`config.mk`:
```
export PLATFORM = asap7
export DESIGN_NAME = pwm_ramp_gen
export DESIGN_NICKNAME = d
export VERILOG_FILES = /design/src/rtl/pwm_pkg.sv /design/src/rtl/duty_stepper.sv /design/src/rtl/pwm_ramp_gen.sv
export SDC_FILE = /design/constraint.sdc
export NUM_CORES = 1
export LEC_CHECK = 0
export BUFFER_PORTS_ARGS = -buffer_cell BUFx2_ASAP7_75t_R
export CORE_ASPECT_RATIO = 0.75
export CORE_MARGIN = 2
export CORE_UTILIZATION = 52
export CORNER = TC
export CTS_BUF_LIST = BUFx2_ASAP7_75t_R BUFx4_ASAP7_75t_R BUFx8_ASAP7_75t_R
export DETAILED_ROUTE_END_ITERATION = 8
export HOLD_SLACK_MARGIN = 2.0
export PLACE_DENSITY = 0.79
export SYNTH_ARGS = -nofsm -noshare
export SYNTH_HDL_FRONTEND = slang
export SYNTH_SLANG_ARGS = --single-unit
```
`constraint.sdc`:
```
# times in ps, capacitances in fF
create_clock -name clk -period 315 [get_ports clk]
set_input_delay 47.25 -clock clk [delete_from_list [all_inputs] [get_ports clk]]
set_output_delay 47.25 -clock clk [all_outputs]
set_load 10 [all_outputs]
```
`src/rtl/pwm_pkg.sv`:
```
// Shared types and defaults for the PWM ramp generator.
package pwm_pkg;

  localparam int WIDTH_DEF = 4;

  typedef enum logic [1:0] {
    IDLE,
    PEND,
    RAMP
  } pwm_state_t;

endpackage

```
`src/rtl/duty_stepper.sv`:
```
// Combinational next-duty calculation: one step toward target per tc, or a
// direct jump when not ramping. o_reached flags that the target is reached.
module duty_stepper #(
  parameter int WIDTH = 4
) (
  input  logic [WIDTH-1:0] i_cur,
  input  logic [WIDTH-1:0] i_target,
  input  logic             i_ramp,
  input  logic             i_tc,
  output logic [WIDTH-1:0] o_next,
  output logic             o_reached
);

  always_comb begin
    o_next    = i_cur;
    o_reached = 1'b0;
    if (i_tc) begin
      if (!i_ramp)
        o_next = i_target;
      else if (i_cur < i_target)
        o_next = i_cur + 1'b1;
      else if (i_cur > i_target)
        o_next = i_cur - 1'b1;
      // Covers the equal-target case too: no step, but still completes.
      o_reached = (o_next == i_target);
    end
  end

endmodule

```
`src/rtl/pwm_ramp_gen.sv`:
```
// PWM generator driven by an external free-running counter. New duty values
// arrive by valid/ready and are applied at period boundaries (tc), in one step or ramped.
module pwm_ramp_gen
  import pwm_pkg::*;
#(
  parameter int WIDTH    = WIDTH_DEF,
  parameter int DUTY_RST = 0
) (
  input  logic             clk,
  input  logic             reset,
  input  logic [WIDTH-1:0] cnt,
  input  logic             tc,
  input  logic [WIDTH-1:0] duty_req,
  input  logic             ramp_req,
  input  logic             duty_valid,
  output logic             duty_ready,
  output logic             pwm_out,
  output logic [WIDTH-1:0] duty_cur,
  output logic             busy,
  output logic             upd_done
);

  localparam logic [WIDTH-1:0] L_DUTY_RST = WIDTH'(DUTY_RST);

  pwm_state_t       r_state, w_state_nxt;
  logic [WIDTH-1:0] r_target, w_target_nxt;
  logic [WIDTH-1:0] r_duty, w_duty_nxt;
  logic             r_pwm;
  logic             r_done, w_done_nxt;

  logic [WIDTH-1:0] w_step;
  logic             w_reached;
  logic             w_step_tc;

  // tc in IDLE (including the transfer edge) is never acted on.
  assign w_step_tc = tc & (r_state != IDLE);

  duty_stepper #(.WIDTH(WIDTH)) u_stepper (
    .i_cur     (r_duty),
    .i_target  (r_target),
    .i_ramp    (r_state == RAMP),
    .i_tc      (w_step_tc),
    .o_next    (w_step),
    .o_reached (w_reached)
  );

  always_comb begin
    w_state_nxt  = r_state;
    w_target_nxt = r_target;
    w_duty_nxt   = r_duty;
    w_done_nxt   = 1'b0;
    unique case (r_state)
      IDLE: begin
        if (duty_valid) begin
          w_target_nxt = duty_req;
          w_state_nxt  = ramp_req ? RAMP : PEND;
        end
      end
      PEND, RAMP: begin
        w_duty_nxt = w_step;
        if (w_reached) begin
          w_state_nxt = IDLE;
          w_done_nxt  = 1'b1;
        end
      end
      default: w_state_nxt = IDLE;
    endcase
  end

  always_ff @(posedge clk) begin
    if (!reset) begin
      r_state  <= IDLE;
      r_target <= L_DUTY_RST;
      r_duty   <= L_DUTY_RST;
      r_pwm    <= 1'b0;
      r_done   <= 1'b0;
    end else begin
      r_state  <= w_state_nxt;
      r_target <= w_target_nxt;
      r_duty   <= w_duty_nxt;
      // Pre-update duty; cnt == max always compares 0 so tc changes land cleanly.
      r_pwm    <= (cnt < r_duty);
      r_done   <= w_done_nxt;
    end
  end

  assign duty_ready = (r_state == IDLE);
  assign busy       = ~duty_ready;
  assign pwm_out    = r_pwm;
  assign duty_cur   = r_duty;
  assign upd_done   = r_done;

endmodule

```
==> results of run 1 <==
-- final cells by class --
type / count / area (µm²)
Tap cell: 32 / 0.933
Multi-Input combinational cell: 88 / 9.68
Sequential cell: 12 / 3.50
Inverter: 17 / 0.860
Fill cell: 120 / 6.94
Timing Repair Buffer: 43 / 3.59
Clock buffer: 4 / 0.394
-- sequential cells by signal (all words and copies together), names as in the netlist --
signal / cells
r_state: 2
r_target: 4
pwm_out: 1
upd_done: 1
duty_cur: 4
-- power groups by stage --
stage / Combinational (mW) / Clock (mW) / Sequential, mW
after detailed placement: 0.110 / 0 / 0.0573
after CTS: 0.110 / 0.0360 / 0.0554
after global placement: 0.108 / 0 / 0.0572
final: 0.111 / 0.0362 / 0.0555
after global routing: 0.115 / 0.0380 / 0.0558
after floorplan: 0.0815 / 0 / 0.0568
-- cell usage in the layout (no fill, tap or decap), types with 2 or more instances in the layout --
cell type	netlist	layout
NOR3x1_ASAP7_75t_R	2	2
DFFHQNx1_ASAP7_75t_R	12	12
AO21x1_ASAP7_75t_R	16	16
AND3x1_ASAP7_75t_R	5	5
XNOR2x2_ASAP7_75t_R	4	4
MAJx3_ASAP7_75t_R	2	2
OA211x2_ASAP7_75t_R	10	10
OA21x2_ASAP7_75t_R	5	5
NOR2x1_ASAP7_75t_R	5	5
NAND2x1_ASAP7_75t_R	6	6
BUFx3_ASAP7_75t_R	1	21
BUFx6f_ASAP7_75t_R	1	2
AOI21x1_ASAP7_75t_R	4	4
AND4x2_ASAP7_75t_R	3	3
INVx1_ASAP7_75t_R	15	14
AO221x1_ASAP7_75t_R	2	2
OR3x1_ASAP7_75t_R	6	6
OAI21x1_ASAP7_75t_R	2	2
AND2x2_ASAP7_75t_R	3	3
BUFx2_ASAP7_75t_R	3	23
OR2x4_ASAP7_75t_R	2	2
-- path summary, 6_finish.rpt --
kind	from	cells past startpoint	end	slack (ps)
setup / recovery	r_target[1]	8	r_state[0]	-11
hold / removal	duty_req[0]	2	r_target[0]	34
setup reg to reg	r_target[1]	8	r_state[0]	-11
hold reg to reg	r_target[0]	3	duty_cur[0]	91
-- metrics by stage --
| step | hold slack [ps] | setup slack (ps) |
|---|---|---|
| after CTS | 34.1 | -11.9 |
| after global routing | 31.2 | -14.6 |
| after global placement | 82.9 | -3.97 |
| after floorplan | 60.8 | -29.0 |
| after detailed placement | 83.2 | -8.07 |
| final | 33.6 | -11.2 |
-- synth_stat cells, types with 3 or more instances --
| master | number | area [µm²] |
|---|---|---|
| OA211x2_ASAP7_75t_R | 10 | 1.17 |
| XNOR2x2_ASAP7_75t_R | 4 | 0.642 |
| NOR2x1_ASAP7_75t_R | 5 | 0.437 |
| NAND2x1_ASAP7_75t_R | 6 | 0.525 |
| AOI21x1_ASAP7_75t_R | 4 | 0.467 |
| BUFx2_ASAP7_75t_R | 3 | 0.219 |
| AND4x2_ASAP7_75t_R | 3 | 0.350 |
| DFFHQNx1_ASAP7_75t_R | 12 | 3.50 |
| AND2x2_ASAP7_75t_R | 3 | 0.262 |
| AO21x1_ASAP7_75t_R | 16 | 1.40 |
| OR3x1_ASAP7_75t_R | 6 | 0.525 |
| INVx1_ASAP7_75t_R | 15 | 0.656 |
| AND3x1_ASAP7_75t_R | 5 | 0.437 |
| OA21x2_ASAP7_75t_R | 5 | 0.510 |
-- cell families (layout without fill, tap and decap cells) --
logic type | Yosys count | after routing | share of synthesized area [%]
buffers and inverters | 22 | 64 | 8.87
DFF | 12 | 12 | 24.2
xor gates and xnor gates | 5 | 5 | 5.54
AOI/OAI and AO/OA | 45 | 45 | 34.7
and+or+nand+nor | 35 | 35 | 23.8
adders and majority gates | 3 | 3 | 2.92
-- repair_timing --
action | in CTS | in global routing
pin swaps | 0 | 10
endpoints found under the hold margin | 0 | 0
setup buffers | 0 | 2
resized for setup | 0 | 1
setup endpoints to repair | 1 | 4
-- layer usage --
layer | wire length, µm | share of wire (%) | vias to the layer above
M1 | - | - | 524
M5 | 9 | 2.6 | 0
M4 | 40 | 12 | 13
M6 | 0 | 0 | 0
M3 | 156 | 46 | 87
M7 | 0 | 0 | -
M2 | 134 | 39 | 700
==> impl_metrics.xml, run 1 <==
<?xml version="1.0" encoding="UTF-8"?>
<metrics>
  <group name="outcome">
    <metric name="outcome" unit="">finished, violations left</metric>
    <metric name="failed_checks" unit="">setup timing</metric>
  </group>
  <group name="worst_setup_path">
    <metric name="maximum_net_fanout_on_the_critical_path" unit="">3</metric>
    <metric name="worst_path_largest_cell_delay" unit="ps">67</metric>
    <metric name="worst_ep_arrival_time" unit="ps">365</metric>
    <metric name="timing.critical_path.cells" unit="">XOR2x2, AO21x1, OA211x2, OA21x2, OA21x2, OA211x2, OR3x1, AO33x2</metric>
    <metric name="cp.required" unit="ps">354</metric>
    <metric name="max_stage_delay_cell_worst_path" unit="">DFFHQNx1_ASAP7_75t_R</metric>
    <metric name="critPathCaptureType" unit="">register</metric>
    <metric name="critical_path.n_buffers_inverters" unit="">0</metric>
    <metric name="setup.worst_path.class" unit="">reg2reg</metric>
    <metric name="critical-path-top-delay-family" unit="">compound AO/OA/AOI/OAI gates</metric>
    <metric name="worstSetupStartpointType" unit="">register</metric>
  </group>
  <group name="sta">
    <metric name="max_freq" unit="GHz">3.07</metric>
    <metric name="timing.final.crit_period" unit="ps">326</metric>
    <metric name="report.final.slew_viol_count" unit="">0</metric>
    <metric name="setup-tns-final" unit="ps">-30.5</metric>
    <metric name="setup-violations-final" unit="">4</metric>
    <metric name="slew-limit-headroom" unit="%">80.1</metric>
    <metric name="report.final.hold_viol_count" unit="">0</metric>
    <metric name="grt_setup_unrepaired" unit="">yes</metric>
    <metric name="fin_ws" unit="ps">-11.2</metric>
    <metric name="clock-skew-final" unit="ps">3.01</metric>
    <metric name="min_period_over_period" unit="%">104</metric>
    <metric name="worstMarginPinSlew" unit="ps">63.6</metric>
  </group>
  <group name="grt">
    <metric name="grt_max_degree" unit="">12</metric>
    <metric name="gr-usage-m2" unit="%">10.5</metric>
    <metric name="grt_use_total" unit="%">4.81</metric>
    <metric name="grt_busiest_layer" unit="">M2</metric>
    <metric name="grtUsagem3" unit="%">9.50</metric>
    <metric name="first_global_vias" unit="">1207</metric>
    <metric name="grt_first_pass_wirelength" unit="µm">552</metric>
    <metric name="grt_use_m4" unit="%">1.90</metric>
    <metric name="global_route.overflow_total" unit="">0</metric>
  </group>
  <group name="finish">
    <metric name="finish.instance_area" unit="µm²">19.0</metric>
    <metric name="instances_no_fill" unit="">196</metric>
    <metric name="final_net_count" unit="">178</metric>
    <metric name="drive_gt1_share" unit="%">52.4</metric>
    <metric name="area.growth.synth_to_final" unit="%">31.1</metric>
    <metric name="final_util" unit="%">73.2</metric>
    <metric name="diodes" unit="">0</metric>
  </group>
  <group name="job">
    <metric name="cap_violations" unit="">0</metric>
  </group>
  <group name="drt">
    <metric name="drcViolationCount" unit="">0</metric>
    <metric name="routed-via-count" unit="">1324</metric>
    <metric name="per_cell_via_count_in_the_routed_design" unit="">6.76</metric>
    <metric name="route.detailed.wl_per_inst" unit="µm">1.73</metric>
    <metric name="ant_nets" unit="">0</metric>
    <metric name="wirelength" unit="µm">340</metric>
    <metric name="drt-initial-drc-count" unit="">49</metric>
    <metric name="dr.pass1.iters" unit="">2</metric>
  </group>
  <group name="synth">
    <metric name="syn_avg_cell_area" unit="µm²">0.119</metric>
    <metric name="synth.lib_cells_used.distinct" unit="">34</metric>
    <metric name="postSynthRegisterBits" unit="">12</metric>
    <metric name="async_reset_ff_share" unit="%">0</metric>
    <metric name="synth_nets" unit="">135</metric>
    <metric name="yosys_warnings" unit="">1</metric>
    <metric name="synth-seq-area-share" unit="%">24.2</metric>
    <metric name="syn-instance-count" unit="">122</metric>
    <metric name="syn-cell-area" unit="µm²">14.5</metric>
    <metric name="synth-main-ff-cell" unit="">DFFHQNx1_ASAP7_75t_R</metric>
  </group>
  <group name="placed_design">
    <metric name="place_inst" unit="">190</metric>
    <metric name="port_buffers" unit="">20</metric>
    <metric name="dpl.hpwl" unit="µm">280</metric>
    <metric name="placement.cell_area" unit="µm²">18.4</metric>
    <metric name="finalWeightedCongestion" unit="">0.537</metric>
  </group>
  <group name="clock_tree">
    <metric name="cts.clk_slew.worst_paths" unit="ps">25</metric>
    <metric name="clk_latency" unit="ps">42</metric>
    <metric name="tritoncts.num_buffers" unit="">3</metric>
    <metric name="ctsLongestPathBuffers" unit="">2</metric>
    <metric name="clock_sink_count" unit="">12</metric>
    <metric name="clock-root-buffer" unit="">BUFx2_ASAP7_75t_R</metric>
    <metric name="ctsHtreeMaxLevel" unit="">1</metric>
    <metric name="tritoncts_clock_tree" unit="">built</metric>
    <metric name="post_cts_hold_buffer_count" unit="">0</metric>
  </group>
  <group name="power">
    <metric name="tot_pwr" unit="mW">0.203</metric>
    <metric name="seq_pwr_share" unit="%">27.3</metric>
    <metric name="internal-power" unit="mW">0.128</metric>
    <metric name="share_clk_of_total_power" unit="%">17.8</metric>
    <metric name="pwr_density" unit="mW/mm²">10700</metric>
    <metric name="peakVddDrop" unit="V">0.00199</metric>
    <metric name="power.switching" unit="mW">0.0755</metric>
    <metric name="static-leakage-power" unit="nW">18.7</metric>
    <metric name="power_frac_comb" unit="%">54.8</metric>
    <metric name="netSwitchingFraction" unit="%">37.1</metric>
  </group>
  <group name="hold_path">
    <metric name="worst_hold_path_type" unit="">in2reg</metric>
  </group>
  <group name="die">
    <metric name="floorplan.io_pins" unit="">21</metric>
    <metric name="die_width" unit="µm">10.1</metric>
    <metric name="core_area" unit="µm²">25.9</metric>
    <metric name="die_h" unit="µm">8.57</metric>
    <metric name="fp.dieArea" unit="µm²">86.4</metric>
    <metric name="num_rows" unit="">16</metric>
    <metric name="floorplan.initialDensity" unit="%">55.9</metric>
  </group>
</metrics>
Power figures use the tool's default switching activity.
==> inputs of run 2 (changes only) <==
Settings changed: ABC_AREA from default to 1, CORE_UTILIZATION 52 to 53.
==> impl_metrics.xml, run 2 <==
<?xml version="1.0" encoding="UTF-8"?>
<metrics>
  <group name="drt">
    <metric name="drt-initial-drc-count" unit="">41</metric>
    <metric name="wirelength" unit="µm">399</metric>
    <metric name="route.detailed.wl_per_inst" unit="µm">1.58</metric>
    <metric name="per_cell_via_count_in_the_routed_design" unit="">6.05</metric>
    <metric name="ant_nets" unit="">0</metric>
    <metric name="routed-via-count" unit="">1530</metric>
    <metric name="drcViolationCount" unit="">0</metric>
    <metric name="dr.pass1.iters" unit="">4</metric>
  </group>
  <group name="synth">
    <metric name="synth-main-ff-cell" unit="">DFFHQNx1_ASAP7_75t_R</metric>
    <metric name="synth_largest_area_cell" unit="">DFFHQNx1_ASAP7_75t_R</metric>
    <metric name="yosys.area.top_type_share" unit="%">18.8</metric>
    <metric name="synth.lib_cells_used.distinct" unit="">36</metric>
    <metric name="yosys_warnings" unit="">1</metric>
    <metric name="postSynthRegisterBits" unit="">12</metric>
    <metric name="most_numerous_cell_in_the_yosys_netlist" unit="">NAND2x1_ASAP7_75t_R</metric>
    <metric name="syn-instance-count" unit="">161</metric>
    <metric name="synth.top_cells.by_area" unit="">DFFHQNx1_ASAP7_75t_R, OAI21x1_ASAP7_75t_R, NAND2x1_ASAP7_75t_R</metric>
    <metric name="synth-seq-area-share" unit="%">18.8</metric>
    <metric name="async_reset_ff_share" unit="%">0</metric>
    <metric name="syn-cell-area" unit="µm²">18.7</metric>
    <metric name="syn_avg_cell_area" unit="µm²">0.116</metric>
    <metric name="synth_nets" unit="">174</metric>
    <metric name="netlist_top_cells_count" unit="">NAND2x1_ASAP7_75t_R, OAI21x1_ASAP7_75t_R, INVx1_ASAP7_75t_R, NOR2x1_ASAP7_75t_R, DFFHQNx1_ASAP7_75t_R</metric>
  </group>
  <group name="outcome">
    <metric name="outcome" unit="">completed</metric>
  </group>
  <group name="finish">
    <metric name="multi_input_comb_area" unit="µm²">13.0</metric>
    <metric name="area.growth.synth_to_final" unit="%">30.6</metric>
    <metric name="mostFrequentLayoutCell" unit="">BUFx3_ASAP7_75t_R</metric>
    <metric name="instances_no_fill" unit="">253</metric>
    <metric name="sequential_cell_area" unit="µm²">3.56</metric>
    <metric name="drive_gt1_share" unit="%">51.6</metric>
    <metric name="final_net_count" unit="">232</metric>
    <metric name="diodes" unit="">0</metric>
    <metric name="final.fill_count" unit="">180</metric>
    <metric name="commonest_cells_after_routing_fill_and_taps_aside" unit="">BUFx3_ASAP7_75t_R, BUFx2_ASAP7_75t_R, NAND2x1_ASAP7_75t_R, OAI21x1_ASAP7_75t_R, NOR2x1_ASAP7_75t_R</metric>
    <metric name="final_util" unit="%">74.3</metric>
    <metric name="finish.instance_area" unit="µm²">24.4</metric>
  </group>
  <group name="worst_setup_path">
    <metric name="worst_ep_arrival_time" unit="ps">341</metric>
    <metric name="critPathCaptureType" unit="">register</metric>
    <metric name="worstSetupStartpointType" unit="">register</metric>
    <metric name="setup.worst_path.class" unit="">reg2reg</metric>
    <metric name="cp.required" unit="ps">343</metric>
    <metric name="maximum_net_fanout_on_the_critical_path" unit="">6</metric>
  </group>
  <group name="clock_tree">
    <metric name="cts.clk_slew.worst_paths" unit="ps">21</metric>
    <metric name="clock_sink_count" unit="">12</metric>
    <metric name="ctsLongestPathBuffers" unit="">2</metric>
    <metric name="clk_latency" unit="ps">41</metric>
    <metric name="ctsHtreeMaxLevel" unit="">1</metric>
    <metric name="tritoncts.num_buffers" unit="">3</metric>
    <metric name="post_cts_hold_buffer_count" unit="">0</metric>
    <metric name="tritoncts_clock_tree" unit="">built</metric>
    <metric name="clock-root-buffer" unit="">BUFx2_ASAP7_75t_R</metric>
  </group>
  <group name="placed_design">
    <metric name="place_inst" unit="">237</metric>
    <metric name="finalWeightedCongestion" unit="">0.556</metric>
    <metric name="dpl.hpwl" unit="µm">329</metric>
    <metric name="placement.cell_area" unit="µm²">22.7</metric>
    <metric name="port_buffers" unit="">20</metric>
    <metric name="pre_cts_slack" unit="ps">-8.51</metric>
  </group>
  <group name="sta">
    <metric name="timing.final.crit_period" unit="ps">313</metric>
    <metric name="report.final.slew_viol_count" unit="">0</metric>
    <metric name="report.final.hold_viol_count" unit="">0</metric>
    <metric name="setup-violations-final" unit="">0</metric>
    <metric name="max_freq" unit="GHz">3.20</metric>
    <metric name="hold-worst-slack" unit="ps">31.3</metric>
    <metric name="worstMarginPinSlew" unit="ps">94.6</metric>
    <metric name="clock-skew-final" unit="ps">2.44</metric>
    <metric name="setup-tns-final" unit="ps">0</metric>
    <metric name="grt_setup_unrepaired" unit="">yes</metric>
    <metric name="min_period_over_period" unit="%">99.3</metric>
    <metric name="slew-limit-headroom" unit="%">70.4</metric>
    <metric name="fin_ws" unit="ps">2.07</metric>
  </group>
  <group name="grt">
    <metric name="grt_max_degree" unit="">11</metric>
    <metric name="global_route.overflow_total" unit="">0</metric>
    <metric name="first_global_vias" unit="">1417</metric>
    <metric name="grt_first_pass_wirelength" unit="µm">644</metric>
    <metric name="grt_use_total" unit="%">4.84</metric>
  </group>
  <group name="die">
    <metric name="die_h" unit="µm">9.14</metric>
    <metric name="die_width" unit="µm">10.9</metric>
    <metric name="fp.dieArea" unit="µm²">99.2</metric>
    <metric name="num_rows" unit="">18</metric>
    <metric name="core_area" unit="µm²">32.8</metric>
    <metric name="floorplan.io_pins" unit="">21</metric>
    <metric name="floorplan.initialDensity" unit="%">56.9</metric>
  </group>
  <group name="power">
    <metric name="tot_pwr" unit="mW">0.238</metric>
    <metric name="static-leakage-power" unit="nW">24.4</metric>
    <metric name="pwr_density" unit="mW/mm²">9750</metric>
    <metric name="peakVddDrop" unit="V">0.00221</metric>
  </group>
  <group name="hold_path">
    <metric name="worst_hold_path_type" unit="">in2reg</metric>
  </group>
  <group name="job">
    <metric name="cap_violations" unit="">0</metric>
  </group>
</metrics>
==> run 2: report_power, final <==
part	total [mW]	internal, mW	switching [mW]
Clock	0.0240	0.00984	0.0142
Combinational	0.157	0.0683	0.0887
Sequential	0.0567	0.0510	0.00567
Total	0.238	0.129	0.109
==> run 2: cells by family (layout without fill, tap and decap cells) <==
family                   Yosys count  in the layout  share of synthesized area (%)
flip-flops                        12             12                           18.8
XOR/XNOR                           6              6                           5.39
AO/OA/AOI/OAI                     50             50                           31.0
adder cells (fa/ha/maj)            1              1                          0.703
buffers and inverters             32             88                           12.7
AND/OR/NAND/NOR                   60             60                           31.5
==> run 2: worst paths after layout <==
kind / cells after the start / end / from / slack, ps
max: 11 / r_state[0] / r_target[3] / 2
min: 3 / r_state[1] / ramp_req / 31
max reg2reg: 11 / r_state[0] / r_target[3] / 2
min reg2reg: 3 / r_state[0] / r_state[1] / 89
==> run 2: cell type report <==
class | count | share of cell area (%)
Sequential cell | 12 | 14.6
Multi-Input combinational cell | 117 | 53.2
Tap cell | 36 | 4.31
Inverter | 23 | 5.20
Timing Repair Buffer | 62 | 21.8
Clock buffer | 3 | 0.897
==> run 2: critical path, cell delays in order, from the launching register on <==
cell	delay [ps]
DFFHQNx2_ASAP7_75t_R	79
XNOR2x2_ASAP7_75t_R	40
NAND2x2_ASAP7_75t_R	11
OAI21x1_ASAP7_75t_R	33
NOR2x2_ASAP7_75t_R	24
NOR2x2_ASAP7_75t_R	17
OAI21x1_ASAP7_75t_R	15
OAI21x1_ASAP7_75t_R	18
NAND2x1_ASAP7_75t_R	15
NAND2x2_ASAP7_75t_R	20
OAI21x1_ASAP7_75t_R	13
AOI21x1_ASAP7_75t_R	13
==> run 2: repair_timing <==
action	4_1_cts	5_1_grt
endpoints found under the setup margin	2	3
resized for setup	3	7
pin swaps	0	11
setup buffers	1	12
==> run 2: layer usage <==
metal | vias to the layer above | global-route usage, % | routed length [µm] | part of all wire [%]
M7 | - | 0 | 0 | 0
M6 | 0 | 0 | 0 | 0
M5 | 0 | 1.59 | 17 | 4.3
M4 | 18 | 1.94 | 33 | 8.3
M3 | 77 | 9.84 | 204 | 51
M2 | 809 | 10.0 | 144 | 36
M1 | 626 | - | - | -
==> inputs of run 3 (changes only) <==
Settings changed: REMOVE_ABC_BUFFERS from default to 1.
==> impl_metrics.xml, run 3 (synthesized netlist as in run 2, its figures left out) <==
<?xml version="1.0" encoding="UTF-8"?>
<metrics>
  <group name="sta">
    <metric name="max_freq" unit="GHz">3.18</metric>
    <metric name="slew-limit-headroom" unit="%">71.3</metric>
    <metric name="report.final.slew_viol_count" unit="">0</metric>
    <metric name="grt_setup_unrepaired" unit="">yes</metric>
    <metric name="setup-violations-final" unit="">0</metric>
    <metric name="clock-skew-final" unit="ps">3.38</metric>
    <metric name="timing.final.crit_period" unit="ps">314</metric>
    <metric name="fin_ws" unit="ps">1.02</metric>
    <metric name="worstMarginPinSlew" unit="ps">91.8</metric>
    <metric name="report.final.hold_viol_count" unit="">0</metric>
    <metric name="min_period_over_period" unit="%">99.7</metric>
    <metric name="setup-tns-final" unit="ps">0</metric>
  </group>
  <group name="die">
    <metric name="floorplan.initialDensity" unit="%">56.9</metric>
    <metric name="die_h" unit="µm">9.14</metric>
    <metric name="fp.dieArea" unit="µm²">99.2</metric>
    <metric name="core_area" unit="µm²">32.8</metric>
    <metric name="floorplan.io_pins" unit="">21</metric>
    <metric name="num_rows" unit="">18</metric>
    <metric name="die_width" unit="µm">10.9</metric>
  </group>
  <group name="finish">
    <metric name="area.growth.synth_to_final" unit="%">25.9</metric>
    <metric name="mostFrequentLayoutCell" unit="">BUFx3_ASAP7_75t_R</metric>
    <metric name="drive_gt1_share" unit="%">47.6</metric>
    <metric name="final.fill_count" unit="">175</metric>
    <metric name="commonest_cells_after_routing_fill_and_taps_aside" unit="">BUFx3_ASAP7_75t_R, NAND2x1_ASAP7_75t_R, BUFx2_ASAP7_75t_R, OAI21x1_ASAP7_75t_R</metric>
    <metric name="diodes" unit="">0</metric>
    <metric name="finish.instance_area" unit="µm²">23.5</metric>
    <metric name="final_util" unit="%">71.6</metric>
    <metric name="final_net_count" unit="">224</metric>
  </group>
  <group name="placed_design">
    <metric name="dpl.hpwl" unit="µm">330</metric>
    <metric name="placement.cell_area" unit="µm²">22.5</metric>
    <metric name="port_buffers" unit="">20</metric>
    <metric name="finalWeightedCongestion" unit="">0.564</metric>
    <metric name="pre_cts_slack" unit="ps">-10.7</metric>
  </group>
  <group name="grt">
    <metric name="grt_use_total" unit="%">4.64</metric>
    <metric name="first_global_vias" unit="">1403</metric>
    <metric name="grt_max_degree" unit="">11</metric>
    <metric name="global_route.overflow_total" unit="">0</metric>
    <metric name="grt_first_pass_wirelength" unit="µm">611</metric>
  </group>
  <group name="worst_setup_path">
    <metric name="worstSetupStartpointType" unit="">register</metric>
    <metric name="critPathMostFrequentCell" unit="">OAI21x1_ASAP7_75t_R</metric>
    <metric name="timing.critical_path.cells" unit="">BUFx6f, XOR2x1, NOR2x2, AOI21x1, BUFx3, NAND3x1, OAI21x1, OAI21x1, NAND2x1, NAND2x2, OAI21x1, AOI21x1</metric>
    <metric name="setup.worst_path.class" unit="">reg2reg</metric>
    <metric name="worst_ep_arrival_time" unit="ps">344</metric>
    <metric name="maximum_net_fanout_on_the_critical_path" unit="">4</metric>
    <metric name="critPathCaptureType" unit="">register</metric>
    <metric name="cp.required" unit="ps">345</metric>
    <metric name="max_stage_delay_cell_worst_path" unit="">DFFHQNx1_ASAP7_75t_R</metric>
    <metric name="worst_path_largest_cell_delay" unit="ps">65</metric>
  </group>
  <group name="drt">
    <metric name="ant_nets" unit="">0</metric>
    <metric name="routed-via-count" unit="">1488</metric>
    <metric name="wirelength" unit="µm">376</metric>
    <metric name="per_cell_via_count_in_the_routed_design" unit="">6.05</metric>
    <metric name="drcViolationCount" unit="">0</metric>
    <metric name="dr.pass1.iters" unit="">4</metric>
    <metric name="route.detailed.wl_per_inst" unit="µm">1.53</metric>
    <metric name="drt-initial-drc-count" unit="">35</metric>
  </group>
  <group name="clock_tree">
    <metric name="ctsLongestPathBuffers" unit="">2</metric>
    <metric name="clock_sink_count" unit="">12</metric>
    <metric name="ctsHtreeMaxLevel" unit="">1</metric>
    <metric name="tritoncts.num_buffers" unit="">3</metric>
    <metric name="clock-root-buffer" unit="">BUFx2_ASAP7_75t_R</metric>
    <metric name="clk_latency" unit="ps">42</metric>
    <metric name="tritoncts_clock_tree" unit="">built</metric>
    <metric name="cts.clk_slew.worst_paths" unit="ps">25</metric>
  </group>
  <group name="power">
    <metric name="pwr_density" unit="mW/mm²">10300</metric>
    <metric name="peakVddDrop" unit="V">0.00238</metric>
    <metric name="static-leakage-power" unit="nW">22.5</metric>
  </group>
  <group name="job">
    <metric name="cap_violations" unit="">0</metric>
  </group>
  <group name="outcome">
    <metric name="outcome" unit="">completed</metric>
  </group>
  <group name="hold_path">
    <metric name="worst_hold_path_type" unit="">in2reg</metric>
  </group>
</metrics>
[run 3: cell types whose count changed in the layout (fill, tap and decap cells not counted)]
| cell | change |
|---|---|
| BUFx3_ASAP7_75t_R | -6 |
| BUFx6f_ASAP7_75t_R | -2 |
| BUFx8_ASAP7_75t_R | +1 |
| INVx1_ASAP7_75t_R | +2 |
| INVx2_ASAP7_75t_R | -1 |
| INVx4_ASAP7_75t_R | -1 |
| NAND2x1_ASAP7_75t_R | +3 |
| NAND2x2_ASAP7_75t_R | -3 |
[run 3: cell type report]
| cell class | count | area (µm²) | share of cell area [%] |
|---|---|---|---|
| sequential | 12 | 3.56 | 15.1 |
| timing repair buffer | 54 | 4.49 | 19.1 |
| multi-input combinational | 117 | 12.8 | 54.5 |
| inverter | 23 | 1.21 | 5.15 |
| clock buffer | 4 | 0.394 | 1.67 |
| tap | 36 | 1.05 | 4.47 |
[run 3: critical path, delay by kind of cell (launching register included)]
kind / cells / cell delay (ps)
xor+xnor: 1 / 28
simple gates: 4 / 71
compound gates: 5 / 80
buf+inv: 2 / 56
flops: 1 / 65
[run 3: metrics by stage]
stage,power [mW],hold WS [ps],cells
floorplan,0.165,57.2,152
global placement,0.200,77.4,236
detailed placement,0.202,78.7,236
CTS,0.238,29.9,242
global route,0.248,31.1,246
finish,0.241,29.4,246
[run 3: layer usage]
layer | part of all wire (%) | routed length [µm] | track usage [%] | vias to the layer above
M5 | 5.6 | 21 | 2.04 | 0
M7 | 0 | 0 | 0 | -
M3 | 49 | 184 | 9.41 | 84
M4 | 7.2 | 27 | 1.30 | 16
M6 | 0 | 0 | 0 | 0
M1 | - | - | - | 608
M2 | 38 | 143 | 9.69 | 780
[run 3: report_power, final]
group	internal [mW]	leakage, nW	switching [mW]
Combinational	0.0634	19.2	0.0848
Sequential	0.0509	2.90	0.00574
Clock	0.0203	0.443	0.0158
[run 3: repair_timing]
action                     4_1_cts  5_1_grt
pin swaps                        2        6
setup endpoints to repair        2        2
hold buffers                     0        0
resized for setup                2        2
setup buffers                    2        4
[run 3: final timing paths]
check         startpoint         end  cells past startpoint  slack, ps
max          r_target[3]  r_state[1]                     12          1
min             ramp_req  r_state[1]                      3         29
max reg2reg  r_target[3]  r_state[1]                     12          1
min reg2reg   r_state[1]  r_state[0]                      3         89
